[src/rtl/demux_stream.sv]
// Purpose: registered 1-to-N stream demux with broadcast mode and out-of-range select drop counting.
// Latency: 1 cycle from input handshake to out_valid on the target channel(s).
// Backpressure: in_ready follows the target channel's free state (AND of all channels in broadcast); bad selects are always accepted.
//
// Ports:
//   clk, rst_n                 clock (rising edge) and asynchronous active-low reset
//   in_data/in_sel/in_valid    producer payload, destination index and request
//   in_ready                   combinational accept; depends on in_sel, bcast, out_ready and channel state only
//   bcast                      1 = deliver to every channel, 0 = route by in_sel
//   out_data/out_valid         per-channel registered payload (channel k at [k*WIDTH +: WIDTH]) and valid
//   out_ready                  per-channel consumer ready
//   sel_err                    sticky flag, set by the first out-of-range select
//   drop_cnt                   saturating count of dropped transfers
module demux_stream #(
    parameter int WIDTH = 8,
    parameter int N_CH  = 4,
    parameter int SEL_W = 2,
    parameter int CNT_W = 8
) (
    input  logic                  clk,
    input  logic                  rst_n,
    input  logic [WIDTH-1:0]      in_data,
    input  logic [SEL_W-1:0]      in_sel,
    input  logic                  in_valid,
    output logic                  in_ready,
    input  logic                  bcast,
    output logic [N_CH*WIDTH-1:0] out_data,
    output logic [N_CH-1:0]       out_valid,
    input  logic [N_CH-1:0]       out_ready,
    output logic                  sel_err,
    output logic [CNT_W-1:0]      drop_cnt
);

    // One extra bit so N_CH == 2^SEL_W is representable in the range compare.
    localparam logic [SEL_W:0] NCH_L = (SEL_W + 1)'(N_CH);

    logic [N_CH-1:0]  free;
    logic [N_CH-1:0]  load;
    logic [N_CH-1:0]  valid_d;
    logic [N_CH-1:0]  valid_q;
    logic [WIDTH-1:0] data_q [N_CH];
    logic             sel_ok;
    logic             sel_free;
    logic             hs;
    logic             drop;
    logic             err_d;
    logic             err_q;
    logic [CNT_W-1:0] cnt_d;
    logic [CNT_W-1:0] cnt_q;

    // A channel can take new data if empty or being drained this cycle.
    assign free   = ~valid_q | out_ready;
    assign sel_ok = ({1'b0, in_sel} < NCH_L);

    // Mux out the selected channel's free bit without indexing past N_CH.
    always_comb begin
        sel_free = 1'b0;
        for (int k = 0; k < N_CH; k++) begin
            if (in_sel == SEL_W'(k)) begin
                sel_free = free[k];
            end
        end
    end

    // in_valid deliberately absent here: no in_valid -> in_ready path.
    always_comb begin
        if (bcast) begin
            in_ready = &free;
        end else if (sel_ok) begin
            in_ready = sel_free;
        end else begin
            in_ready = 1'b1;
        end
    end

    assign hs   = in_valid & in_ready;
    assign drop = hs & ~bcast & ~sel_ok;

    always_comb begin
        load = '0;
        for (int k = 0; k < N_CH; k++) begin
            load[k] = hs & (bcast | (sel_ok & (in_sel == SEL_W'(k))));
        end
    end

    // A load wins over a drain, so back-to-back transfers keep valid high.
    assign valid_d = load | (valid_q & ~out_ready);

    always_comb begin
        err_d = err_q | drop;
        cnt_d = cnt_q;
        if (drop && (cnt_q != {CNT_W{1'b1}})) begin
            cnt_d = cnt_q + 1'b1;
        end
    end

    always_ff @(posedge clk or negedge rst_n) begin
        if (!rst_n) begin
            valid_q <= '0;
            err_q   <= 1'b0;
            cnt_q   <= '0;
            for (int k = 0; k < N_CH; k++) begin
                data_q[k] <= '0;
            end
        end else begin
            valid_q <= valid_d;
            err_q   <= err_d;
            cnt_q   <= cnt_d;
            for (int k = 0; k < N_CH; k++) begin
                if (load[k]) begin
                    data_q[k] <= in_data;
                end
            end
        end
    end

    for (genvar g = 0; g < N_CH; g++) begin : g_out
        assign out_data[g*WIDTH +: WIDTH] = data_q[g];
    end

    assign out_valid = valid_q;
    assign sel_err   = err_q;
    assign drop_cnt  = cnt_q;

endmodule
[config.mk]
export PLATFORM = asap7
export DESIGN_NAME = demux_stream
export DESIGN_NICKNAME = d
export VERILOG_FILES = /design/src/rtl/demux_stream.sv
export SDC_FILE = /design/constraint.sdc
export NUM_CORES = 1
export LEC_CHECK = 0
export ABC_AREA = 0
export BUFFER_PORTS_ARGS = -buffer_cell BUFx2_ASAP7_75t_R
export CAP_MARGIN = 0
export CORE_ASPECT_RATIO = 0.8
export CORE_UTILIZATION = 46
export CORNER = BC
export CTS_CLUSTER_DIAMETER = 10
export DETAILED_ROUTE_END_ITERATION = 12
export PLACE_DENSITY = 0.7
export SLEW_MARGIN = 20
export SYNTH_ARGS = -nofsm -noshare
export SYNTH_HDL_FRONTEND = slang
export SYNTH_SLANG_ARGS = --single-unit
[constraint.sdc]
# times in ps, capacitances in fF
create_clock -name clk -period 206 [get_ports clk]
set_clock_uncertainty 10 [all_clocks]
set_input_delay 20.6 -clock clk [delete_from_list [all_inputs] [get_ports clk]]
set_output_delay 20.6 -clock clk [all_outputs]
set_load 5 [all_outputs]
[asap7_excerpts/config.mk]
# From asap7/config.mk (excerpt)
# The design's config.mk overrides what is set with ?=.
export DONT_USE_CELLS          = *x1p*_ASAP7* *xp*_ASAP7*
export DONT_USE_CELLS          += SDF* ICG*
export IO_PLACER_H             ?= M4
export IO_PLACER_V             ?= M5
export PLACE_DENSITY ?= 0.60
export MIN_ROUTING_LAYER       ?= M2
export MIN_CLK_ROUTING_LAYER   ?= M4
export MAX_ROUTING_LAYER       ?= M7
[asap7_excerpts/tech.lef]
# From asap7/lef/asap7_tech_1x_201209.lef (excerpt)
LAYER M1
  TYPE ROUTING ;
  DIRECTION VERTICAL ;
  PITCH 0.036 ;
  WIDTH 0.018 ;
END M1
LAYER M2
  TYPE ROUTING ;
  DIRECTION HORIZONTAL ;
  WIDTH 0.018 ;
  PITCH 0.045 0.036 ;
END M2
LAYER M3
  TYPE ROUTING ;
  DIRECTION VERTICAL ;
  PITCH 0.036 ;
  WIDTH 0.018 ;
END M3
LAYER M4
  TYPE ROUTING ;
  DIRECTION HORIZONTAL ;
  PITCH 0.048 ;
  WIDTH 0.024 ;
END M4
LAYER M5
  TYPE ROUTING ;
  DIRECTION VERTICAL ;
  PITCH 0.048 ;
  WIDTH 0.024 ;
END M5
LAYER M6
  TYPE ROUTING ;
  DIRECTION HORIZONTAL ;
  PITCH 0.064 ;
  WIDTH 0.032 ;
END M6
LAYER M7
  TYPE ROUTING ;
  DIRECTION VERTICAL ;
  PITCH 0.064 ;
  WIDTH 0.032 ;
  TYPE ROUTING ;
  DIRECTION VERTICAL ;
END M7
# From asap7/lef/asap7sc7p5t_28_R_1x_220121a.lef (excerpt)
SITE asap7sc7p5t
  CLASS CORE ;
  SIZE 0.054 BY 0.270 ;
END asap7sc7p5t
[asap7_excerpts/setRC.tcl]
# From asap7/setRC.tcl (excerpt)
# Resistance in kohm and capacitance in fF, per um of wire. Final timing uses extracted values instead.
set_layer_rc -layer M2 -resistance 4.62311E-02 -capacitance 1.84542E-01
set_layer_rc -layer M3 -resistance 3.63251E-02 -capacitance 1.53955E-01
set_layer_rc -layer M4 -resistance 2.03083E-02 -capacitance 1.89434E-01
set_layer_rc -layer M5 -resistance 1.93005E-02 -capacitance 1.71593E-01
set_layer_rc -layer M6 -resistance 1.18619E-02 -capacitance 1.76146E-01
set_layer_rc -layer M7 -resistance 1.25311E-02 -capacitance 1.47030E-01
set_wire_rc -signal -resistance 3.23151E-02 -capacitance 1.73323E-01
set_wire_rc -clock -resistance 5.13971E-02 -capacitance 1.44549E-01
[asap7_excerpts/cells.lib]
/* Excerpt of the cell library that the flow read, with its values unchanged. Cells: for some kinds
   of gate, the type with the most instances after synthesis of the first run. Some cells of the
   worst setup path after layout of the first run are included. Delay tables are given for some arcs
   of that path. Where several tables fit an arc's edges, the slowest sets its delay; tables that
   set no delay on this path are left out. The other tables are samples, cut to their first index
   points. All files have the units and conditions of the first. Other cells, attributes and tables
   are omitted. */
/* asap7/lib/NLDM/asap7sc7p5t_AO_RVT_FF_nldm_211120.lib.gz */
library (asap7sc7p5t_AO_RVT_FF_nldm_211120) {
  delay_model : table_lookup;
  capacitive_load_unit (1,ff);
  leakage_power_unit : "1pW";
  time_unit : "1ps";
  voltage_unit : "1V";
  nom_temperature : 0;
  nom_voltage : 0.77;
  operating_conditions (PVT_0P77V_0C) {
    process : 1;
    temperature : 0;
    voltage : 0.77;
  }
  lu_table_template (delay_template_7x7_x1) {
    variable_1 : input_net_transition;
    variable_2 : total_output_net_capacitance;
  }
  cell (AO21x1_ASAP7_75t_R) {
    area : 0.08748;
    pin (Y) {
      direction : output;
      function : "(A1 * A2) + (B)";
      timing () {
        related_pin : "B";
        timing_sense : positive_unate;
        timing_type : combinational;
        when : "(!A1 * A2)";
        cell_fall (delay_template_7x7_x1) {
          index_1 ("5, 10, 20, 40, 80, 160, 320");
          index_2 ("0.72, 1.44, 2.88, 5.76, 11.52, 23.04, 46.08");
          values ( \
            "14.9859, 17.1689, 20.9613, 27.8794, 41.2786, 67.9014, 121.083", \
            "16.1007, 18.2854, 22.0666, 28.9953, 42.4014, 69.0261, 122.209", \
            "18.1893, 20.3957, 24.1997, 31.1317, 44.5267, 71.1549, 124.335", \
            "21.4145, 23.7052, 27.5874, 34.5734, 48.0512, 74.688, 127.859", \
            "26.231, 28.6314, 32.6428, 39.769, 53.2913, 80.0352, 133.199", \
            "33.7709, 36.3984, 40.5847, 47.8101, 61.3779, 88.0961, 141.433", \
            "45.2899, 48.1824, 52.787, 60.49, 74.245, 101.124, 154.347" \
          );
        }
      }
    }
    pin (A1) {
      direction : input;
      capacitance : 0.620008;
      rise_capacitance : 0.620008;
      fall_capacitance : 0.611597;
    }
    pin (A2) {
      direction : input;
      capacitance : 0.634173;
      rise_capacitance : 0.634173;
      fall_capacitance : 0.634001;
    }
    pin (B) {
      direction : input;
      capacitance : 0.634463;
      rise_capacitance : 0.626818;
      fall_capacitance : 0.634463;
    }
  }
}
/* asap7/lib/NLDM/asap7sc7p5t_INVBUF_RVT_FF_nldm_220122.lib.gz */
library (asap7sc7p5t_INVBUF_RVT_FF_nldm_211120) {
  cell (INVx1_ASAP7_75t_R) {
    area : 0.04374;
    leakage_power () {
      value : 32.6162;
    }
    pin (Y) {
      direction : output;
      function : "!A";
    }
    pin (A) {
      direction : input;
      capacitance : 0.683716;
      rise_capacitance : 0.683678;
      fall_capacitance : 0.683716;
    }
  }
}
/* asap7/lib/NLDM/asap7sc7p5t_SIMPLE_RVT_FF_nldm_211120.lib.gz */
library (asap7sc7p5t_SIMPLE_RVT_FF_nldm_250407) {
  power_lut_template (power_template_7x7) {
    variable_1 : input_transition_time;
    variable_2 : total_output_net_capacitance;
  }
  cell (AND3x1_ASAP7_75t_R) {
    area : 0.08748;
    cell_leakage_power : 64.4823;
    leakage_power () {
      value : 64.4823;
    }
    pin (Y) {
      direction : output;
      function : "(A * B * C)";
      internal_power () {
        related_pin : "C";
        rise_power (power_template_7x7) {
          index_1 ("5, 10, 20");
          index_2 ("0.72, 1.44, 2.88");
          values ( \
            "0.362125, 0.371959, 0.383826", \
            "0.351447, 0.361175, 0.373079", \
            "0.34154, 0.347904, 0.358508" \
          );
        }
      }
    }
    pin (A) {
      direction : input;
      capacitance : 0.653322;
      rise_capacitance : 0.652422;
      fall_capacitance : 0.653322;
    }
    pin (B) {
      direction : input;
      capacitance : 0.612447;
      rise_capacitance : 0.612447;
      fall_capacitance : 0.601276;
    }
    pin (C) {
      direction : input;
      capacitance : 0.645417;
      rise_capacitance : 0.645417;
      fall_capacitance : 0.633478;
    }
  }
}
/* asap7/lib/NLDM/asap7sc7p5t_SEQ_RVT_FF_nldm_220123.lib */
library (asap7sc7p5t_SEQ_RVT_FF_nldm_220123) {
  lu_table_template (delay_template_7x7) {
    variable_1 : input_net_transition;
    variable_2 : total_output_net_capacitance;
  }
  power_lut_template (passive_power_template_7x1) {
    variable_1 : input_transition_time;
  }
  cell (DFFASRHQNx1_ASAP7_75t_R) {
    area : 0.37908;
    leakage_power () {
      value : 190.671;
    }
    pin (QN) {
      direction : output;
      function : "IQN";
      timing () {
        related_pin : "CLK";
        timing_sense : non_unate;
        timing_type : rising_edge;
        cell_fall (delay_template_7x7) {
          index_1 ("5, 10, 20, 40, 80, 160, 320");
          index_2 ("0.72, 1.44, 2.88, 5.76, 11.52, 23.04, 46.08");
          values ( \
            "36.5224, 40.4407, 46.7566, 56.3899, 71.9257, 99.6584, 153.253", \
            "38.0546, 41.9779, 48.2945, 57.9249, 73.4601, 101.169, 154.744", \
            "40.8568, 44.7739, 51.0991, 60.73, 76.2625, 103.966, 157.508", \
            "45.0069, 48.9207, 55.2367, 64.8754, 80.4174, 108.155, 161.747", \
            "50.5199, 54.4289, 60.7485, 70.3828, 85.9414, 113.695, 167.257", \
            "57.7569, 61.6462, 67.9493, 77.5765, 93.1119, 120.851, 174.49", \
            "66.8251, 70.6945, 76.9778, 86.5942, 102.135, 129.85, 183.41" \
          );
        }
      }
    }
    pin (CLK) {
      direction : input;
      capacitance : 0.503152;
      rise_capacitance : 0.503152;
      fall_capacitance : 0.502958;
      internal_power () {
        when : "(!D * !RESETN * !SETN * !QN)";
        rise_power (passive_power_template_7x1) {
          index_1 ("5, 10, 20");
          values ( \
            "0.3345, 0.32966, 0.324972" \
          );
        }
      }
    }
    pin (D) {
      direction : input;
      capacitance : 0.623429;
      rise_capacitance : 0.623429;
      fall_capacitance : 0.620511;
    }
    pin (RESETN) {
      direction : input;
      capacitance : 0.802909;
      rise_capacitance : 0.802909;
      fall_capacitance : 0.800303;
    }
    pin (SETN) {
      direction : input;
      capacitance : 1.16446;
      rise_capacitance : 1.16211;
      fall_capacitance : 1.16446;
    }
    ff (IQN,IQNN) {
      clear : "!SETN";
      clocked_on : "CLK";
      next_state : "!D";
      preset : "!RESETN";
    }
  }
}
# Word-level counts from Yosys, hierarchy flattened

Index checks and enable logic that the tools add are counted.

Input bits: 18
Bits in registers: 36
Memories: 0
Logic and storage cells: 29
Output and inout bits: 46
Bits in latches: 0
Bits in read-only memories: 0
RAM bits: 0

Equal/unequal tests: 3
Div/mod/pow operators: 0
Add/sub/neg operators: 0
Bitwise gates (word level): 14
Reductions and logical operators: 2
Multipliers: 0
Muxes and demuxes: 5
Shifts and indexed selects: 0
Magnitude comparators: 0

Operators with widths:

| kind               | count |
|---|---|
| $not 4->4          | 2 |
| $or 4x4->4         | 2 |
| $and 1x1->1        | 5 |
| $mux 1             | 5 |
| $and 4x4->4        | 1 |
| $eq 2x2->1 const B | 2 |
| $or 1x1->1         | 4 |
| $reduce_and 4->1   | 1 |
| $eq 2x1->1 const B | 1 |
| $logic_not 2->1    | 1 |

# Longest topological paths before layout

Gate-level depths: netlist of the first run.

Depth in word-level cells: 10
Mapped depth: 6
Gate-level depth less buffers: 4

# Worst setup path before layout of the first run

Ideal clock, no wire load.

Path type: reg2out
Start point: register valid_q[2] (netlist: out_valid[2])
End point: output port in_ready
Setup slack: 16.5 ps
Required time: 175.4 ps
Cell stages (with the launch flop): 6
Path buffers: 1
Arrival: 158.9 ps
Cells stage by stage: DFFASRHQNx1 > OA222x2 > AO22x2 > BUFx6f > OA21x2 > AO21x1

Longest elaborated chain between the ends: 5

RTL lines:

| item                     | line | source |
|---|---|---|
| start: declaration       | 40   | `logic [N_CH-1:0] valid_q;` |
| start signal: assignment | 106  | `valid_q <= valid_d;` |
| $not 4->4 *              | 52   | `assign free = ~valid_q \| out_ready;` |
| $or 4x4->4 *             | 52   |  |
| $mux 1 (2 in series)     | 59   | `if (in_sel == SEL_W'(k)) begin` |
| $mux 1 *                 | 67   | `if (bcast) begin` |
| end: declaration         | 25   | `output logic in_ready,` |

Every way passes the cells marked *; elsewhere a longest branch is shown, timed or not.

# Worst setup path after layout of the first run

Start point: register valid_q[0] (netlist: out_valid[0])
End point: output port in_ready

Longest elaborated chain between the ends: 7

RTL lines:

| item                 | line |
|---|---|
| $not 4->4 *          | 52 |
| $or 4x4->4 *         | 52 |
| $mux 1 (4 in series) | 59 |
| $mux 1 *             | 67 |

Marks and branches as above.

# Cells and area after synthesis of the first run, for the excerpt's cell types

Instances and area:

| library cell                  | count | area (µm²) |
|---|---|---|
| INVx1                         | 41    | 1.793 |
| DFFASRHQNx1                   | 36    | 13.647 |
| AND3x1                        | 24    | 2.100 |
| AO21x1                        | 15    | 1.312 |
| types not in the excerpt (20) | 69    | 7.334 |
| all cells                     | 185   | 26.186 |

# Worst setup path after layout of the first run, arc by arc

Loads are pin plus wire capacitance. Wire resistance can move a delay away from a plain table lookup.

Path type: reg2out
Launch clock arrival: 37.8 ps

Arc by arc:

| library cell | pins      | edge in and out | wire delay to the input (ps) | slew at the input (ps) | fanout | load capacitance (fF) | arc delay (ps) |
|---|---|---|---|---|---|---|---|
| DFFASRHQNx1  | CLK to QN | rise to fall    | 0.0                          | 23.2                   | 2      | 1.55                  | 45.9 |
| OA222x2      | C2 to Y   | fall to fall    | 0.1                          | 19.7                   | 2      | 1.53                  | 26.6 |
| AO22x2       | A1 to Y   | fall to fall    | 0.1                          | 10.1                   | 2      | 1.74                  | 20.9 |
| OA21x2       | B to Y    | fall to fall    | 0.2                          | 9.3                    | 1      | 0.74                  | 12.9 |
| AO21x1       | B to Y    | fall to fall    | 0.1                          | 6.6                    | 1      | 0.73                  | 15.3 |
| BUFx3        | A to Y    | fall to fall    | 0.1                          | 7.1                    | 1      | 5.10                  | 16.3 |

Arrival: 176.8 ps
Required time: 175.4 ps
Setup slack: -1.4 ps

==> impl_metrics.py, run 1 <==
metrics = {
    "power": {
        "share_clk_of_total_power_pct": 18.7,
        "p_leak_nw": 16.2,
        "seq_power_share_pct": 33.6,
        "switching_share_pct": 38.2,
        "pwr_density_cell_nw_per_um2": 31100,
        "irDropWorstVdd_mv": 6.64,
        "p_switching_w": 0.000423,
        "pwr-share-comb_pct": 47.6,
        "internal-power_w": 0.000684,
    },
    "timing": {
        "slew_viol_final": 0,
        "finalWorstSetupSlack_ps": -1.41,
        "hold_slack_ps": -1.47,
        "timing.final.hold_violations": 8,
        "min_period_ps": 207,
        "rsz0062_at_grt": "yes",
        "achievable-frequency_ghz": 4.82,
        "tightestPinTransition_ps": 120,
        "max_slew_margin_pct": 62.6,
        "final.period_utilization_pct": 101,
        "report.final.setup_viol": 1,
    },
    "synth": {
        "postSynthRegisterBits": 36,
        "synthesis.instances": 185,
        "synthesis.area_per_instance_sq_um": 0.142,
        "flip_flop_cell_with_the_highest_count_after_synthesis": "DFFASRHQNx1_ASAP7_75t_R",
        "async_reset_ff_share_pct": 100,
        "synth.distinct_cells": 24,
        "synth.cell_area_sq_um": 26.2,
        "post-synth-top-area-cell": "DFFASRHQNx1_ASAP7_75t_R",
        "seq_area_frac_synth_pct": 52.1,
        "ys.warnings.count": 1,
        "yosys-top-cells-area": "DFFASRHQNx1_ASAP7_75t_R (52%), AND3x1_ASAP7_75t_R (8.0%), AO21x2_ASAP7_75t_R (7.8%)",
        "synth_top_area_share_pct": 52.1,
    },
    "final_layout": {
        "synthToLayoutAreaGrowth_pct": 36.0,
        "fillCellCount": 337,
        "finish.net_count": 326,
        "final_common_cell": "BUFx2_ASAP7_75t_R",
        "num_antenna_cells": 0,
        "layout.cells.most_common_list": "BUFx2_ASAP7_75t_R (83), INVx1_ASAP7_75t_R (41), DFFASRHQNx1_ASAP7_75t_R (36), TIEHIx1_ASAP7_75t_R (36), AND3x1_ASAP7_75t_R (24)",
        "share_of_the_core_filled_with_cells_pct": 65.7,
        "fraction_of_final_layout_cells_sized_beyond_drive_strength_1_pct": 41.7,
    },
    "worst_setup_path": {
        "arrival_time_at_the_worst_endpoint_ps": 177,
        "worst-r2r-setup-slack_ps": 12,
        "cpPeakStageDelay_ps": 46,
        "path_buf_inv": 1,
        "path_max_fanout": 2,
        "timing.critical_path.slowest_stage_cell": "DFFASRHQNx1_ASAP7_75t_R",
        "timing.critical_path.max_delay_family": "compound AO/OA/AOI/OAI gates",
        "cp-end-kind": "primary output",
        "cp_cell_sequence": "OA222x2, AO22x2, OA21x2, AO21x1, BUFx3",
        "setup.worst_path.start_class": "flop",
        "critPathKind": "reg2out",
        "cp_data_required_time_ps": 175,
    },
    "placed_design": {
        "hpwlAfterDp_microns": 410,
        "io_buffers": 54,
        "globalplace.congestion": 0.520,
    },
    "clock_tree": {
        "insertion_delay_ps": 38,
        "tritoncts_clock_tree": "done",
        "cts_buffers": 5,
        "h-tree-depth": 2,
        "ctsRootBufferMaster": "BUFx2_ASAP7_75t_R",
        "cts.path.max_buffers": 2,
        "clkSinkCount": 36,
        "clk_pin_slew_ps": 23,
    },
    "route": {
        "dr_total_vias": 2041,
        "detail_route.iter0.violations": 23,
        "final_antenna_net_count": 0,
        "avgViaCountPerCell": 5.72,
        "route.final.wire_length_microns": 548,
        "total_drc_errors_in_the_routed_layout": 0,
        "wl_per_cell_microns": 1.54,
        "drt_first_pass_iters": 3,
    },
    "grt": {
        "global_route.usage.m3_pct": 13.2,
        "use_m2_pct": 18.0,
        "grt_pass1_vias": 1926,
        "globalRoute.busiestLayer": "M2",
        "pin_count_of_the_biggest_net_entering_global_routing": 37,
        "gr_overflow_total": 0,
        "grt_usage_pct": 7.68,
        "grt_first_pass_wirelength_microns": 883,
        "use_m4_pct": 3.30,
    },
    "floorplan": {
        "die_width_microns": 10.4,
        "boundaryPins": 64,
        "die_y_microns": 8.75,
        "floorplan.initialDensity_pct": 48.3,
        "core_sq_um": 54.2,
        "num_rows": 24,
        "die-area_sq_um": 91.3,
    },
    "run_status": {
        "failed_checks": "hold timing, setup timing",
        "run_status": "finished, violations left",
    },
    "run": {
        "max_cap_viol_count": 0,
    },
    "hold_path": {
        "hold_path.class": "in2async",
    },
}
cell families after synthesis:
| logic type | share of synthesized area [%] |
|---|---|
| and+or+nand+nor | 15.5 |
| buffers and inverters | 13.1 |
| other | 0.334 |
| DFF | 52.1 |
| AOI/OAI and AO/OA | 18.9 |
sequential cells by signal, indices dropped and copies added (netlist names):
register   count
out_data      32
out_valid      4
metrics by stage:
step / cells / setup TNS, ps / worst slack [ps] / power, W / cell area [sq um]
after floorplan: 228 / 0 / 16.5 / 0.000765 / 28.1
after global placement: 320 / 0 / 20.0 / 0.000888 / 32.4
after detailed placement: 320 / 0 / 18.7 / 0.000891 / 32.4
after CTS: 353 / -6.68 / -6.68 / 0.00111 / 35.3
after global routing: 357 / -7.25 / -7.25 / 0.00114 / 35.6
final: 357 / -1.41 / -1.41 / 0.00111 / 35.6
routing by layer:
layer / wire length, microns / up-vias
M7: 0 / -
M6: 0 / 0
M5: 33 / 0
M4: 68 / 41
M3: 232 / 151
M2: 213 / 1068
M1: - / 781
power groups by stage:
| stage | Sequential [W] | Clock [W] | Combinational (W) |
|---|---|---|---|
| 2_1_floorplan | 0.000380 | 0 | 0.000385 |
| 3_3_place_gp | 0.000380 | 0 | 0.000508 |
| 3_5_place_dp | 0.000381 | 0 | 0.000509 |
| 4_1_cts | 0.000374 | 0.000209 | 0.000527 |
| 5_1_grt | 0.000377 | 0.000217 | 0.000550 |
| 6_report | 0.000373 | 0.000208 | 0.000527 |
worst paths after layout:
| kind | from | end | depth (start not counted) |
|---|---|---|---|
| setup / recovery | out_valid[0]$_DFF_PN0_ | in_ready | 5 |
| hold reg to reg | out_data[15]$_DFFE_PN0P_ | out_data[15]$_DFFE_PN0P_ | 2 |
| max in group asynchronous | rst_n | out_valid[0]$_DFF_PN0_ | 2 |
| hold / removal | rst_n | out_valid[1]$_DFF_PN0_ | 2 |
| min in group clk | in_data[7] | out_data[7]$_DFFE_PN0P_ | 3 |
| setup reg to reg | out_valid[3]$_DFF_PN0_ | out_data[1]$_DFFE_PN0P_ | 6 |
layout make-up:
| cell class | count | area [sq um] | area share (%) |
|---|---|---|---|
| inverter | 41 | 1.79 | 5.03 |
| tie | 45 | 1.97 | 5.53 |
| sequential | 36 | 13.6 | 38.3 |
| multi-input combinational | 89 | 9.01 | 25.3 |
| timing repair buffer | 90 | 6.79 | 19.1 |
| tap | 48 | 1.40 | 3.93 |
| clock buffer | 8 | 1.01 | 2.82 |
Yosys cell counts (2+ instances only):
cell,number
OA21x2_ASAP7_75t_R,2
AO21x1_ASAP7_75t_R,15
NOR2x1_ASAP7_75t_R,4
INVx1_ASAP7_75t_R,41
BUFx6f_ASAP7_75t_R,5
BUFx2_ASAP7_75t_R,9
AOI21x1_ASAP7_75t_R,8
AND3x1_ASAP7_75t_R,24
DFFASRHQNx1_ASAP7_75t_R,36
OR5x1_ASAP7_75t_R,2
OR2x2_ASAP7_75t_R,4
NAND2x1_ASAP7_75t_R,2
AO21x2_ASAP7_75t_R,20
BUFx3_ASAP7_75t_R,3
repair_timing:
item	CTS	global route
hold buffers	22	3
pin swaps	2	1
endpoints found under the hold margin	72	4
setup buffers	3	1
endpoints found under the setup margin	1	6
resized for setup	1	0
Power figures use the tool's default switching activity.
==> run 2: changes to the inputs <==
--- a/config.mk
+++ b/config.mk
@@ -11,6 +11,7 @@
 export CORE_ASPECT_RATIO = 0.8
 export CORE_UTILIZATION = 46
 export CORNER = BC
+export CTS_BUF_LIST = BUFx16f_ASAP7_75t_R
 export CTS_CLUSTER_DIAMETER = 10
 export DETAILED_ROUTE_END_ITERATION = 12
 export PLACE_DENSITY = 0.7
==> run 2 against run 1 <==
The run ends with hold timing unresolved. Clock-buffer cell count shrank 3. Global-route usage fell by 0.20 points. Critical path depth did not move. Sequential share of layout area is 0.52 points higher. Wire length fell by 2.2%. First-iteration DRC count increased by 13%. Non-clock buffer count is 17 lower. Clock power grew 62%. Critical path type unchanged. Largest cell class unchanged.
==> impl_metrics.py, run 2 (synthesis results as in run 1) <==
metrics = {
    "worst_setup_path": {
        "cp.depth": 5,
        "timing.critical_path.slowest_stage_cell": "DFFASRHQNx1_ASAP7_75t_R",
        "worst-r2r-setup-slack_ps": 12,
        "path_max_fanout": 3,
        "arrival_time_at_the_worst_endpoint_ps": 170,
        "cp_cell_sequence": "OA222x2, AO22x2, OA21x2, AO21x1, BUFx3",
        "timing.critical_path.max_delay_family": "compound AO/OA/AOI/OAI gates",
        "path_buf_inv": 1,
        "critPathKind": "reg2out",
        "cp-end-kind": "primary output",
        "crit-reg2reg-launch": "out_valid[3]$_DFF_PN0_",
        "critical_path.reg2reg.endpoint": "out_data[1]$_DFFE_PN0P_",
        "endpoint": "in_ready",
        "cpPeakStageDelay_ps": 42,
        "timing.critical_path.from": "out_valid[0]$_DFF_PN0_",
        "timing.reg2reg.worst_path_depth": 6,
        "setup.worst_path.start_class": "flop",
        "cp_data_required_time_ps": 175,
    },
    "final_layout": {
        "num_antenna_cells": 0,
        "post_layout_nonfiller_instances": 340,
        "fraction_of_final_layout_cells_sized_beyond_drive_strength_1_pct": 38.4,
        "share_of_the_core_filled_with_cells_pct": 64.8,
        "finish.net_count": 309,
        "fillCellCount": 337,
        "synthToLayoutAreaGrowth_pct": 34.2,
        "layout.cells.most_common_list": "BUFx2_ASAP7_75t_R (62), INVx1_ASAP7_75t_R (41), DFFASRHQNx1_ASAP7_75t_R (36), TIEHIx1_ASAP7_75t_R (36), AND3x1_ASAP7_75t_R (24)",
        "final_common_cell": "BUFx2_ASAP7_75t_R",
        "largest_register_ff_count": 32,
    },
    "floorplan": {
        "boundaryPins": 64,
        "floorplan.initialDensity_pct": 48.3,
        "die-area_sq_um": 91.3,
        "die_width_microns": 10.4,
        "die_y_microns": 8.75,
        "num_rows": 24,
        "core_sq_um": 54.2,
    },
    "grt": {
        "gr_overflow_total": 0,
        "grt_usage_pct": 7.47,
        "grt_pass1_vias": 1866,
        "grt_first_pass_wirelength_microns": 855,
        "pin_count_of_the_biggest_net_entering_global_routing": 37,
    },
    "power": {
        "pwr-share-comb_pct": 42.1,
        "p_switching_w": 0.000446,
        "pwr_density_cell_nw_per_um2": 35100,
        "p_leak_nw": 16.3,
        "share_clk_of_total_power_pct": 27.4,
        "seq_power_share_pct": 30.6,
        "switching_share_pct": 36.1,
        "irDropWorstVdd_mv": 9.07,
        "internal-power_w": 0.000787,
    },
    "timing": {
        "hold_slack_ps": -2.01,
        "tightestPinTransition_ps": 125,
        "max_slew_margin_pct": 60.9,
        "report.final.setup_viol": 0,
        "fin_setup_tns_ps": 0,
        "min_period_ps": 200,
        "rsz0062_at_grt": "no",
        "finalWorstSetupSlack_ps": 5.54,
        "timing.final.hold_violations": 1,
        "achievable-frequency_ghz": 4.99,
        "final.period_utilization_pct": 97.3,
        "slew_viol_final": 0,
    },
    "clock_tree": {
        "ctsRootBufferMaster": "BUFx16f_ASAP7_75t_R",
        "cts.path.max_buffers": 2,
        "tritoncts_clock_tree": "done",
        "clkSinkCount": 36,
        "insertion_delay_ps": 31,
        "clk_pin_slew_ps": 8,
        "cts_buffers": 5,
        "h-tree-depth": 2,
    },
    "run": {
        "max_cap_viol_count": 0,
    },
    "placed_design": {
        "dp_slack_ps": 18.7,
        "hpwlAfterDp_microns": 410,
        "placed_cells_incl_taps": 320,
        "globalplace.congestion": 0.520,
        "io_buffers": 54,
    },
    "route": {
        "final_antenna_net_count": 0,
        "wl_per_cell_microns": 1.58,
        "route.final.wire_length_microns": 536,
        "dr_total_vias": 1990,
        "avgViaCountPerCell": 5.85,
        "total_drc_errors_in_the_routed_layout": 0,
        "drt_first_pass_iters": 2,
        "detail_route.iter0.violations": 26,
    },
    "hold_path": {
        "hold_path.class": "in2async",
    },
    "run_status": {
        "run_status": "finished, violations left",
        "failed_checks": "hold timing",
    },
}
==> run 2: worst min path at each step <==
stage                                         end    startpoint  slack (ps)  cells past startpoint
after floorplan           out_data[0]$_DFFE_PN0P_         rst_n          -6                      0
after global placement     out_valid[1]$_DFF_PN0_  out_ready[1]          30                      3
after detailed placement   out_valid[1]$_DFF_PN0_  out_ready[1]          31                      3
after CTS                  out_valid[1]$_DFF_PN0_         rst_n           2                      1
after global routing       out_valid[1]$_DFF_PN0_         rst_n           2                      1
final                      out_valid[1]$_DFF_PN0_         rst_n          -2                      1
==> run 2: metal layers <==
| metal | wire (microns) | GRT usage [%] | share of wire, % |
|---|---|---|---|
| M2 | 200 | 17.0 | 37 |
| M5 | 32 | 2.98 | 6.0 |
| M7 | 0 | 0 | 0 |
| M3 | 230 | 13.0 | 43 |
| M6 | 0 | 0 | 0 |
| M4 | 73 | 3.96 | 14 |
==> run 2: cell type report <==
cell class	count	area, sq um	area share [%]
sequential	36	13.6	38.8
multi-input combinational	89	9.01	25.6
timing repair buffer	73	5.54	15.8
clock buffer	5	1.60	4.56
inverter	41	1.79	5.10
clock inverter	3	0.175	0.498
tie	45	1.97	5.60
tap	48	1.40	3.98
==> run 2: metrics by stage <==
| step | total power [W] | hold WS [ps] | cell area, sq um |
|---|---|---|---|
| final | 0.00123 | -2.01 | 35.1 |
| after global placement | 0.000888 | 30.3 | 32.4 |
| after global routing | 0.00127 | 1.50 | 35.1 |
| after CTS | 0.00124 | 1.76 | 35.1 |
| after detailed placement | 0.000891 | 30.6 | 32.4 |
| after floorplan | 0.000765 | -6.30 | 28.1 |
==> run 2: power by group through the flow <==
| stage | clock (W) | combinational (W) | sequential, W |
|---|---|---|---|
| floorplan | 0 | 0.000385 | 0.000380 |
| global placement | 0 | 0.000508 | 0.000380 |
| detailed placement | 0 | 0.000509 | 0.000381 |
| CTS | 0.000339 | 0.000520 | 0.000378 |
| global route | 0.000348 | 0.000541 | 0.000380 |
| finish | 0.000337 | 0.000519 | 0.000377 |
==> run 2: what timing repair did <==
item / in CTS / in global routing
resized for setup: 1 / 0
hold buffers: 9 / 0
setup buffers: 2 / 1
endpoints found under the hold margin: 19 / 0
pin swaps: 1 / 0
setup endpoints to repair: 1 / 1
==> run 3: changes to the inputs <==
--- a/config.mk
+++ b/config.mk
@@ -8,13 +8,13 @@
 export ABC_AREA = 0
 export BUFFER_PORTS_ARGS = -buffer_cell BUFx2_ASAP7_75t_R
 export CAP_MARGIN = 0
-export CORE_ASPECT_RATIO = 0.8
 export CORE_UTILIZATION = 46
 export CORNER = BC
 export CTS_BUF_LIST = BUFx16f_ASAP7_75t_R
 export CTS_CLUSTER_DIAMETER = 10
 export DETAILED_ROUTE_END_ITERATION = 12
 export PLACE_DENSITY = 0.7
+export REMOVE_ABC_BUFFERS = 1
 export SLEW_MARGIN = 20
 export SYNTH_ARGS = -nofsm -noshare
 export SYNTH_HDL_FRONTEND = slang
==> run 3 against run 2 <==
The flow still finishes with violations (hold timing). Via count up 0.20%. Largest cell class unchanged. Register-to-register slack worse by 3 ps. Flip-flop and latch count unchanged. First-iteration DRC count is 15% lower. Sequential share of layout area fell by 0.14 points. Critical path depth stayed put. Clock power is 1% lower. Total power fell by 0.26%. Fmax increased by 0.95%. Sequential power about the same. Global-route usage is 0.41 points higher. Utilization down 0.33 points.
==> impl_metrics.py, run 3 (synthesis results as in run 1) <==
metrics = {
    "clock_tree": {
        "resized_cells_post_cts": 0,
        "ctsRootBufferMaster": "BUFx16f_ASAP7_75t_R",
        "cts.path.max_buffers": 2,
        "h-tree-depth": 2,
        "clk_pin_slew_ps": 8,
        "clkSinkCount": 36,
        "tritoncts_clock_tree": "done",
        "insertion_delay_ps": 31,
        "cts_buffers": 5,
    },
    "worst_setup_path": {
        "crit-reg2reg-launch": "out_valid[3]$_DFF_PN0_",
        "arrival_time_at_the_worst_endpoint_ps": 168,
        "cpPeakStageDelay_ps": 42,
        "cp_cell_sequence": "OA222x2, AO22x2, OA21x2, AO21x1, BUFx2",
        "timing.critical_path.slowest_stage_cell": "DFFASRHQNx1_ASAP7_75t_R",
        "setup.worst_path.start_class": "flop",
        "cp-end-kind": "primary output",
        "path_max_fanout": 2,
        "cp.depth": 5,
        "critical_path.reg2reg.endpoint": "out_data[28]$_DFFE_PN0P_",
        "timing.reg2reg.worst_path_depth": 5,
        "worst-r2r-setup-slack_ps": 9,
        "path_buf_inv": 1,
        "cp_data_required_time_ps": 175,
        "critPathKind": "reg2out",
        "timing.critical_path.max_delay_family": "compound AO/OA/AOI/OAI gates",
    },
    "route": {
        "final_antenna_net_count": 0,
        "total_drc_errors_in_the_routed_layout": 0,
        "route.final.wire_length_microns": 552,
        "drt_first_pass_iters": 4,
        "avgViaCountPerCell": 5.76,
        "detail_route.iter0.violations": 22,
        "dr_total_vias": 1994,
        "wl_per_cell_microns": 1.60,
    },
    "timing": {
        "fin_setup_tns_ps": 0,
        "hold_slack_ps": -2.29,
        "slew_viol_final": 0,
        "final.period_utilization_pct": 96.4,
        "timing.final.hold_violations": 4,
        "min_period_ps": 199,
        "max_slew_margin_pct": 61.6,
        "report.final.setup_viol": 0,
        "tightestPinTransition_ps": 123,
        "achievable-frequency_ghz": 5.04,
        "rsz0062_at_grt": "no",
    },
    "final_layout": {
        "final_common_cell": "BUFx2_ASAP7_75t_R",
        "share_of_the_core_filled_with_cells_pct": 64.5,
        "multi_input_area_sq_um": 9.01,
        "num_antenna_cells": 0,
        "finish.instance_area_sq_um": 35.3,
        "fillCellCount": 326,
        "fraction_of_final_layout_cells_sized_beyond_drive_strength_1_pct": 37.7,
        "register_area_sq_um": 13.6,
        "largest_register_ff_count": 32,
        "layout.cells.most_common_list": "BUFx2_ASAP7_75t_R (63), INVx1_ASAP7_75t_R (43), DFFASRHQNx1_ASAP7_75t_R (36), TIEHIx1_ASAP7_75t_R (36), AND3x1_ASAP7_75t_R (24)",
        "finish.net_count": 309,
        "synthToLayoutAreaGrowth_pct": 34.7,
    },
    "placed_design": {
        "globalplace.congestion": 0.513,
        "hpwlAfterDp_microns": 417,
        "io_buffers": 54,
        "placement.cell_area_sq_um": 32.6,
    },
    "run_status": {
        "failed_checks": "hold timing",
        "run_status": "finished, violations left",
    },
    "floorplan": {
        "floorplan.initialDensity_pct": 47.9,
        "die_y_microns": 9.54,
        "boundaryPins": 64,
        "num_rows": 27,
        "die-area_sq_um": 91.1,
        "core_sq_um": 54.7,
        "die_width_microns": 9.54,
    },
    "power": {
        "p_leak_nw": 16.3,
        "pwr_density_cell_nw_per_um2": 34900,
        "power.total_w": 0.00123,
        "irDropWorstVdd_mv": 8.34,
    },
    "grt": {
        "grt_pass1_vias": 1879,
        "grt_usage_pct": 7.88,
        "gr_overflow_total": 0,
        "grt_first_pass_wirelength_microns": 884,
        "pin_count_of_the_biggest_net_entering_global_routing": 37,
    },
    "run": {
        "max_cap_viol_count": 0,
    },
    "hold_path": {
        "hold_path.class": "in2async",
    },
}
-- run 3: changes by cell type in the layout (fill, tap and decap cells not counted) --
cell	before	now
BUFx2_ASAP7_75t_R	62	63
INVx2_ASAP7_75t_R	3	1
INVx1_ASAP7_75t_R	41	43
BUFx3_ASAP7_75t_R	10	9
-- run 3: per-layer routing --
metal	up-vias	routed length, microns	GRT usage (%)
M5	0	32	3.55
M3	157	257	14.7
M6	0	0	0
M4	47	75	3.90
M7	-	0	0
M1	748	-	-
M2	1042	187	16.7
-- run 3: worst max path at each step --
stage                                           to  slack, ps                    from
final                                     in_ready          7  out_valid[0]$_DFF_PN0_
after global routing                      in_ready          2  out_valid[0]$_DFF_PN0_
after floorplan                           in_ready         15  out_valid[2]$_DFF_PN0_
after CTS                                 in_ready          3  out_valid[3]$_DFF_PN0_
after detailed placement  out_data[26]$_DFFE_PN0P_         17  out_valid[3]$_DFF_PN0_
after global placement    out_data[28]$_DFFE_PN0P_         18  out_valid[3]$_DFF_PN0_
-- run 3: where the power goes --
part | internal, W | switching (W) | leakage [nW]
clock | 0.000224 | 0.000109 | 1.70
combinational | 0.000219 | 0.000301 | 10.5
sequential | 0.000343 | 0.0000337 | 4.10
-- run 3: area by class of cell --
cell class | count | area share [%]
tie | 45 | 5.58
multi-input combinational | 89 | 25.5
sequential | 36 | 38.7
tap | 54 | 4.46
clock buffer | 5 | 4.55
timing repair buffer | 73 | 15.7
clock inverter | 3 | 0.413
inverter | 41 | 5.08
-- run 3: timing repair --
item | 4_1_cts | 5_1_grt
hold endpoints to repair | 22 | 0
setup buffers | 2 | 1
gates cloned | 0 | 0
pin swaps | 0 | 1
hold buffers | 9 | 0
setup endpoints to repair | 1 | 1
-- run 3: stage by stage --
stage	setup slack (ps)	instances
after floorplan	14.5	211
after global placement	18.1	326
after detailed placement	16.6	326
after CTS	2.52	345
after global routing	2.04	346
final	7.43	346
